===== config.mk =====
export PLATFORM = ihp-sg13g2
export DESIGN_NAME = seq_101_gen
export DESIGN_NICKNAME = d
export VERILOG_FILES = /design/src/rtl/seq_101_gen.sv
export SDC_FILE = /design/constraint.sdc
export NUM_CORES = 1
export LEC_CHECK = 0
export BUFFER_PORTS_ARGS = -buffer_cell sg13g2_buf_2
export CAP_MARGIN = 20
export CORE_ASPECT_RATIO = 0.75
export CORE_MARGIN = 20
export CORE_UTILIZATION = 35
export CTS_CLUSTER_SIZE = 8
export DETAILED_ROUTE_END_ITERATION = 8
export SKIP_CTS_REPAIR_TIMING = 1
export SLEW_MARGIN = 20
export SYNTH_ARGS = -nofsm -noshare
export SYNTH_HDL_FRONTEND = slang
export SYNTH_SLANG_ARGS = --single-unit

===== constraint.sdc =====
create_clock -name cp -period 3.95 [get_ports cp]
set_clock_uncertainty 0.15 [all_clocks]
set_input_delay 0.395 -clock cp [delete_from_list [all_inputs] [get_ports cp]]
set_output_delay 0.395 -clock cp [all_outputs]
set_load 0.03 [all_outputs]

===== src/rtl/seq_101_gen.sv =====
// seq_101_gen: serial "101" pattern source for the EGO1 sequence-detector lab.
// Loads a WIDTH-bit pattern and shifts it out MSB-first. Each bit is held for
// DIV clocks. A start/busy/done handshake controls each frame. An overlapping
// "101" reference counter gives a golden result for the detector under test.
//
// state | meaning
// ------+----------------------------------------------------------------
// IDLE  | waiting for start; x=0, busy=0
// SHIFT | frame in progress; x shows sreg MSB, prescaler paces each bit
// DONE  | one-cycle frame tail; busy=0, ref_z cleared on exit

module seq_101_gen #(
    parameter int WIDTH = 8,
    parameter int DIV   = 50_000_000,
    parameter int CNT_W = 4
) (
    input  logic             cp,
    input  logic             rd,
    input  logic             start,
    input  logic             rep,
    input  logic [WIDTH-1:0] pattern,
    output logic             x,
    output logic             bit_valid,
    output logic             busy,
    output logic             done,
    output logic             ref_z,
    output logic [CNT_W-1:0] match_cnt
);

    localparam int PW = (DIV > 1) ? $clog2(DIV) : 1;
    localparam int IW = (WIDTH > 1) ? $clog2(WIDTH) : 1;
    localparam logic [PW-1:0] PRE_MAX  = PW'(DIV - 1);
    localparam logic [IW-1:0] IDX_LAST = IW'(WIDTH - 1);

    typedef enum logic [1:0] {
        IDLE  = 2'd0,
        SHIFT = 2'd1,
        DONE  = 2'd2
    } state_t;

    state_t           state,     state_n;
    logic [WIDTH-1:0] sreg,      sreg_n;
    logic [PW-1:0]    pre,       pre_n;
    logic [IW-1:0]    idx,       idx_n;
    logic [1:0]       hist,      hist_n;
    logic             done_n;
    logic             ref_z_n;
    logic [CNT_W-1:0] match_cnt_n;

    logic tick;
    logic hit;

    assign busy      = (state == SHIFT);
    assign x         = busy & sreg[WIDTH-1];
    assign tick      = (pre == PRE_MAX);
    assign bit_valid = busy & tick;
    // Overlapping match: previous two emitted bits were "10" and this bit is 1.
    assign hit       = (hist == 2'b10) & sreg[WIDTH-1];

    // State and datapath registers; reset overrides any other event at the edge.
    always_ff @(posedge cp) begin
        if (rd) begin
            state     <= IDLE;
            sreg      <= '0;
            pre       <= '0;
            idx       <= '0;
            hist      <= 2'b00;
            done      <= 1'b0;
            ref_z     <= 1'b0;
            match_cnt <= '0;
        end else begin
            state     <= state_n;
            sreg      <= sreg_n;
            pre       <= pre_n;
            idx       <= idx_n;
            hist      <= hist_n;
            done      <= done_n;
            ref_z     <= ref_z_n;
            match_cnt <= match_cnt_n;
        end
    end

    // Next-state and next-datapath logic.
    always_comb begin
        state_n     = state;
        sreg_n      = sreg;
        pre_n       = pre;
        idx_n       = idx;
        hist_n      = hist;
        done_n      = 1'b0;
        ref_z_n     = ref_z;
        match_cnt_n = match_cnt;

        case (state)
            IDLE: begin
                if (start) begin
                    sreg_n      = pattern;
                    pre_n       = '0;
                    idx_n       = '0;
                    hist_n      = 2'b00;
                    match_cnt_n = '0;
                    state_n     = SHIFT;
                end
            end

            SHIFT: begin
                if (tick) begin
                    pre_n   = '0;
                    hist_n  = {hist[0], sreg[WIDTH-1]};
                    ref_z_n = hit;
                    // The counter saturates at all-ones so it never wraps back to a small value.
                    if (hit && (match_cnt != {CNT_W{1'b1}}))
                        match_cnt_n = match_cnt + 1'b1;
                    sreg_n = sreg << 1;
                    idx_n  = idx + 1'b1;
                    if (idx == IDX_LAST) begin
                        done_n = 1'b1;
                        // In repeat mode the next frame starts with no gap.
                        // history and match_cnt carry over, so matches that span frames are counted.
                        if (rep) begin
                            sreg_n = pattern;
                            idx_n  = '0;
                        end else begin
                            state_n = DONE;
                        end
                    end
                end else begin
                    pre_n = pre + 1'b1;
                end
            end

            DONE: begin
                ref_z_n = 1'b0;
                state_n = IDLE;
            end

            default: begin
                state_n = IDLE;
            end
        endcase
    end

endmodule


# ---- After elaboration in Yosys (flattened, before gate mapping)
# Index checks and enable logic that the tools add are counted.
dict set report totals {
  latch_bits 0
  in_bits 12
  regBits 47
  n_memories 0
  mem_bits_ro 0
  mem_bits_rw 0
  wordCells 65
}
dict set report classes {
  addsub 3
  n_lt_le_gt_ge 0
  reduce_logical 10
  n_shift 0
  mux 28
  n_mul 0
  div 0
  n_eq_ne 11
  bitwise 5
}
# cell n
set ops {}
lappend ops {{$mux 26} 2}
lappend ops {{$pmux 26 s2} 1}
lappend ops {{$mux 8} 4}
lappend ops {{$add 26x1->26 const B} 1}
lappend ops {{$eq 26x26->1 const B} 1}
lappend ops {{$pmux 8 s2} 1}
lappend ops {{$mux 2} 6}
lappend ops {{$mux 3} 4}
lappend ops {{$mux 4} 3}
lappend ops {{$pmux 2 s2} 2}
lappend ops {{$pmux 4 s2} 1}
lappend ops {{$reduce_and 4->1} 2}
lappend ops {{$ne 2x1->1 const B} 3}
lappend ops {{$pmux 3 s2} 1}
lappend ops {{$add 4x1->4 const B} 1}
lappend ops {{$eq 2x2->1 const B} 2}
lappend ops {{$ne 2x2->1 const B} 2}
lappend ops {{$ne 4x4->1 const B} 1}
lappend ops {{$reduce_and 2->1} 2}
lappend ops {{$reduce_bool 2->1} 2}
lappend ops {{$add 3x1->3 const B} 1}
lappend ops {{$and 1x1->1} 3}
lappend ops {{$eq 3x3->1 const B} 1}
lappend ops {{$reduce_and 3->1} 1}
lappend ops {{7 further kinds} 9}

# ---- Logic depth before layout (Yosys ltp)
# Gate-level depths: netlist (run 1).
dict set report logic_depth {
  depth_word 6
  mapped_depth 10
  mapped_depth_nobuf 6
}

# ---- Worst setup path after synthesis (run 1)
# No wires, ideal clock.
dict set report synth_timing {
  path_type {register -> output}
  from {register pre[13]}
  to {output port bit_valid}
  arrival_time_ps 906
  required_time_ps 3405
  path_stages_with_launch 5
  path_slack_ps 2499
  path_buffers 0
  path_cell_list {dfrbpq_1 > and4_1 > and4_1 > nand4_1 > inv_2}
}
dict set report synth_via {
  elab_chain_cells 2
}
# item line
set synth_lines {}
lappend synth_lines {{start: declaration} 43} ;# logic [PW-1:0] pre, pre_n;
lappend synth_lines {{start signal: assignment} 74} ;# pre <= pre_n;
lappend synth_lines {{$eq 26x26->1} 55} ;# assign tick = (pre == PRE_MAX);
lappend synth_lines {{$and 1x1->1} 56} ;# assign bit_valid = busy & tick;
lappend synth_lines {{end: declaration} 23} ;# output logic bit_valid,
# Every way passes these cells.

# ---- Final worst setup path (run 1)
dict set report layout_timing {
  from {register pre[12]}
  to {output port bit_valid}
}
# Same word-level chain as after synthesis.

==> results of run 1 <==
## worst min-delay path by stage
stage	slack, ps	cells after the start	end
2_1_floorplan	130	2	hist[1]
3_3_place_gp	140	2	hist[1]
3_5_place_dp	170	2	hist[1]
4_1_cts	150	2	state[1]
5_1_grt	140	2	state[1]
6_report	160	2	state[1]
## critical path, stage by stage, from the launching register on
cell	delay, ps
dfrbpq_1	250
and4_1	220
and4_1	200
nand4_1	400
inv_2	120
buf_2	150
## flip-flops by register name (all words and copies together) (netlist names)
| register | count |
|---|---|
| state | 2 |
| idx | 3 |
| sreg | 8 |
| hist | 2 |
| ref_z | 1 |
| pre | 26 |
| done | 1 |
| match_cnt | 4 |
## layer usage
| metal | share of wire (%) | wire length (um) | vias up |
|---|---|---|---|
| Metal3 | 49 | 4490 | 23 |
| Metal1 | - | - | 1245 |
| Metal5 | 0 | 0 | - |
| Metal2 | 49 | 4490 | 1078 |
| Metal4 | 1.2 | 111 | 0 |
## per-stage QoR
stage	utilization [%]	hold slack [ps]
after floorplan	-	128
after global placement	40.1	142
after detailed placement	40.1	168
after CTS	41.1	147
after global routing	41.1	140
final	41.1	159
## logic make-up after synthesis
| group | after synthesis | share of synthesized area, % |
|---|---|---|
| AO/OA/AOI/OAI | 60 | 12.7 |
| buffers and inverters | 25 | 3.78 |
| flip-flops | 47 | 47.5 |
| multiplexers | 3 | 1.12 |
| AND/OR/NAND/NOR | 161 | 31.4 |
| XOR/XNOR | 11 | 3.30 |
| other | 1 | 0.150 |
## cell type report
cell class / instances / area, um^2
fill: 824 / 7830
multi-input combinational: 235 / 2350
sequential: 47 / 2300
tie: 47 / 341
timing repair buffer: 33 / 276
clock buffer: 9 / 131
inverter: 12 / 67.1
clock inverter: 1 / 5.44
## power by group through the flow
stage | sequential (mW) | combinational (mW) | clock, mW
after floorplan | 0.669 | 0.0376 | 0
after global placement | 0.671 | 0.0514 | 0
after detailed placement | 0.672 | 0.0512 | 0
after CTS | 0.663 | 0.0515 | 0.199
after global routing | 0.663 | 0.0591 | 0.215
final | 0.663 | 0.0522 | 0.194
## cells in the final DEF, fill, tap and decap left out, drive strengths merged, types with 7 or more instances in the layout
cell and instances:
or3 7, and2 18, a221oi 9, nand3 22, dfrbpq 47, inv 13, nand4 15, nor3 8
nor2 36, a21oi 26, nand2 20, nor4 7, buf 42, o21ai 16, tiehi 47, xor2 8
==> impl_metrics.csv, run 1 <==
group,metric,value,unit
sta,rsz0062_at_grt,"false",
global_routing,busiest_layer,"Metal2",
global_routing,metal4_usage,0,%
setup_path,crit_path_start_kind,"flop",
detailed_routing,vias,2346,
cells_and_area,area_growth,13.0,%
sta,max_freq,0.470,GHz
sta,drv_fanout,0,
cells_and_area,num_antenna_cells,0,
cells_and_area,final_cells,384,
die,tap_cells,0,
synth,synth_area_leader_cell,"dfrbpq_1",
place,placed_area,5340,um^2
detailed_routing,drt_iter0_markers,128,
global_routing,grt_pass1_vias,2434,
setup_path,crit_path_start,"pre[12]",
clocking,cts_max_level,3,
cells_and_area,nets,397,
synth,ys_top_cells_by_area,"dfrbpq_1 (48%), nor2_1 (5.4%), a21oi_1 (4.9%), nand3_1 (4.1%), and2_1 (3.4%)",
global_routing,track_usage,5.11,%
detailed_routing,drt-pass1-iter-count,4,
setup_path,crit-reg2reg-launch,"pre[12]",
die,ios,21,
synth,synth_most_common_cell,"dfrbpq_1",
place,globalplace.congestion,0.473,
place,portBuffers,20,
setup_path,endpoint_kind,"primary output",
clocking,clk_path_buf_depth,2,
synth,syn_area_per_cell,15.7,um^2
global_routing,grt_use_metal2,11.4,%
power_and_ir_drop,p_comb_share,5.7,%
clocking,numCtsBuffers,9,
power_and_ir_drop,vdd_ir_drop_max,0.00103,V
synth,yosys_register_bits,47,
detailed_routing,avgRoutedWirePerCell,23.7,um
power_and_ir_drop,power_density,166,nW/um^2
synth,netlist_top_cells_count,"dfrbpq_1 (47), nor2_1 (36), a21oi_1 (26)",
outcome,status,"finished clean",
sta,slew_viol_final,0,
global_routing,antenna_found_initial,0,
detailed_routing,wl,9.09,mm
cells_and_area,drive_gt1_share,8.59,%
place,dp_slack,2070,ps
sta,fin_crit_sh,53.8,%
global_routing,grt_max_degree,9,
die,die_y,142,um
sta,hold_violations,0,
setup_path,endpoint,"bit_valid",
clocking,clockRootBuffer,"buf_4",
power_and_ir_drop,p_seq_share,72.9,%
synth,syn-cell-area,4840,um^2
synth,ys_seq_area_share,47.5,%
synth,postSynthCellCount,308,
power_and_ir_drop,internal-power,758,uW
place,dp.cells,374,
power_and_ir_drop,switching_share,16.6,%
hold_path,hold_path_class,"input port to flop",
power_and_ir_drop,p_total,909,uW
sta,timing.setup.tns,0,ps
detailed_routing,drtAntennaViolNets,0,
synth,synth_cell_types,32,
sta,tightestPinTransition,451,ps
clocking,cts.sinks,47,
global_routing,gr-usage-metal3,9.24,%
synth,synth_ff_type,"dfrbpq_1",
synth,ys_warn_count,1,
setup_path,path_max_fanout,7,
synth,post-synth-top-area-fraction,47.5,%
detailed_routing,drcViolationCount,0,
global_routing,grt_pass1_wl,14.5,mm
flow_run,max-cap-violations,0,
clocking,clk_latency,250,ps
clocking,clkTransAtPathRegs,50,ps
detailed_routing,via_per_inst,6.11,
sta,setup_viol,0,
place,dpl.hpwl,7.12,mm
clocking,cts_tree,"done",
power_and_ir_drop,pwr-share-clk,21.4,%
setup_path,required,3400,ps
power_and_ir_drop,p_leak,505,nW
setup_path,r2r_cells,5,
setup_path,r2r_setup_slack,2180,ps
cells_and_area,postLayoutCellArea,5470,um^2
setup_path,crit_arrival,1580,ps
die,die-width,176,um
sta,setup_ws,1820,ps
global_routing,gr-total-overflow,0,
setup_path,worstReg2RegEnd,"sreg[7]",
setup_path,crit_type,"flop to primary output",
sta,relSlewSlack,82.0,%
die,core_area,13300,um^2
die,fp-row-count,26,
power_and_ir_drop,p_switching,151,uW
hold_path,min-delay-start,"rep",
sta,layout_min_cycle_time,2130,ps
die,initial_core_util,36.4,%
die,die_area,24900,um^2
Note: power is estimated with default switching activity, not from simulation.
==> inputs of run 2 (changes only) <==
Clock period 3.95 ns to 2 ns, I/O delays scaled along.
==> run 2 against run 1 <==
Effect of this change: non-clock buffer count grew 3; critical path depth grew 1; combinational power grew 100%; critical path type unchanged; largest cell class unchanged.
==> impl_metrics.csv, run 2 (synthesis gave the netlist of run 1 again) <==
group,metric,value,unit
outcome,status,"finished clean",
cells_and_area,top_regs,"pre x26, sreg x8, match_cnt x4",
global_routing,grt_use_metal2,11.1,%
clocking,cts_max_level,3,
die,core_area,13300,um^2
clocking,clkTransAtPathRegs,50,ps
flow_run,max-cap-violations,0,
cells_and_area,final_cells,387,
detailed_routing,drt-pass1-iter-count,4,
die,die-width,176,um
global_routing,grt_max_degree,9,
setup_path,crit_arrival,1390,ps
cells_and_area,largest_reg_flops,26,
cells_and_area,drive_gt1_share,8.79,%
setup_path,crit_top_cell,"and4_1",
sta,fin_crit_sh,87.0,%
setup_path,slowest_delay,250,ps
die,tap_cells,0,
cells_and_area,n_fill_cell,848,
sta,rsz0062_at_grt,"false",
place,dp_slack,424,ps
sta,timing.setup.tns,0,ps
place,globalplace.congestion,0.472,
place,dp.cells,375,
global_routing,grt_pass1_wl,14.1,mm
sta,max_freq,0.575,GHz
setup_path,crit-reg2reg-launch,"pre[12]",
place,portBuffers,20,
die,die_area,24900,um^2
global_routing,grt_pass1_vias,2414,
power_and_ir_drop,p_leak,498,nW
detailed_routing,drcViolationCount,0,
cells_and_area,layout_common_cells,"dfrbpq_1 (47), tiehi (47), nor2_1 (36), a21oi_1 (26), nand3_1 (22)",
clocking,cts.sinks,47,
sta,setup_ws,260,ps
setup_path,crit_type,"flop to primary output",
clocking,cts_tree,"done",
sta,relSlewSlack,86.5,%
detailed_routing,via_per_inst,6.09,
sta,hold_violations,0,
cells_and_area,area_growth,13.9,%
sta,layout_min_cycle_time,1740,ps
clocking,clockRootBuffer,"buf_4",
global_routing,antenna_found_initial,0,
cells_and_area,num_antenna_cells,0,
die,ios,21,
global_routing,gr-total-overflow,0,
setup_path,path_max_fanout,6,
global_routing,track_usage,4.98,%
cells_and_area,nets,400,
sta,slew_viol_final,0,
die,fp-row-count,26,
setup_path,cp_cell_sequence,"and4_1, and4_1, nand4_1, buf_1, inv_2, buf_2",
global_routing,gr-usage-metal3,9.01,%
power_and_ir_drop,power_density,325,nW/um^2
detailed_routing,drt_iter0_markers,102,
setup_path,endpoint_kind,"primary output",
place,dpl.hpwl,6.87,mm
detailed_routing,drtAntennaViolNets,0,
detailed_routing,avgRoutedWirePerCell,23.2,um
hold_path,hold_path_class,"input port to flop",
global_routing,busiest_layer,"Metal2",
clocking,numCtsBuffers,9,
setup_path,path_buf_inv,3,
setup_path,path_delay_family,"simple AND/OR/NAND/NOR gates",
sta,tightestPinTransition,340,ps
hold_path,min-delay-start,"pattern[1]",
setup_path,crit_path_start,"pre[12]",
power_and_ir_drop,vdd_ir_drop_max,0.00361,V
die,initial_core_util,36.4,%
cells_and_area,multi_input_area,2350,um^2
setup_path,crit_path_start_kind,"flop",
sta,setup_viol,0,
die,die_y,142,um
clocking,clk_path_buf_depth,2,
setup_path,required,1650,ps
cells_and_area,ff_latch_area,2300,um^2
clocking,clk_latency,240,ps
sta,drv_fanout,0,
setup_path,slowest_stage,"dfrbpq_1",
cells_and_area,regMostFlops,"pre",
global_routing,metal4_usage,0.0745,%
detailed_routing,vias,2358,
detailed_routing,wl,8.99,mm
## run 2: cell types whose count changed in the layout (fill, tap and decap cells not counted), sizes merged
cell	change
dlygate4sd3	+2
buf	+1
## run 2: final timing paths
check / endpoint / slack, ps / cells past startpoint
setup / recovery: bit_valid / 260 / 6
setup reg to reg: sreg[5] / 370 / 6
hold / removal: sreg[1] / 40 / 3
hold reg to reg: hist[1] / 160 / 2
## run 2: layout make-up
cell class,instances,area share [%]
multi-input cells,235,42.6
flip-flops and latches,47,41.8
tie cells,47,6.19
repair buffers,36,5.76
clock buffers,9,2.37
inverters,12,1.22
clock inverters,1,0.0987
## run 2: where the power goes
part           total, mW  switching, mW  internal (mW)
Combinational      0.107         0.0710         0.0357
Clock              0.375          0.208          0.167
Sequential          1.31         0.0124           1.30
## run 2: metrics by stage
stage / utilization [%] / hold WS, ps / power (mW) / area, um^2
after global routing: 41.4 / 21.5 / 1.85 / 5510
after floorplan: - / 111 / 1.40 / 5180
after detailed placement: 40.2 / 150 / 1.43 / 5350
after global placement: 40.2 / 138 / 1.43 / 5350
final: 41.4 / 40.8 / 1.79 / 5510
after CTS: 41.2 / -52.5 / 1.80 / 5480
## run 2: layer usage
layer | routed length, um | vias to the layer above
Metal5 | 0 | -
Metal4 | 178 | 0
Metal3 | 4370 | 41
Metal1 | - | 1252
Metal2 | 4450 | 1065
## run 2: worst reg2reg max path: cells and delay by family, from the launching register on
kind	cells	stage delay, ps
AOI/OAI and AO/OA	1	190
buffers and inverters	2	340
and+or+nand+nor	3	560
DFF	1	250
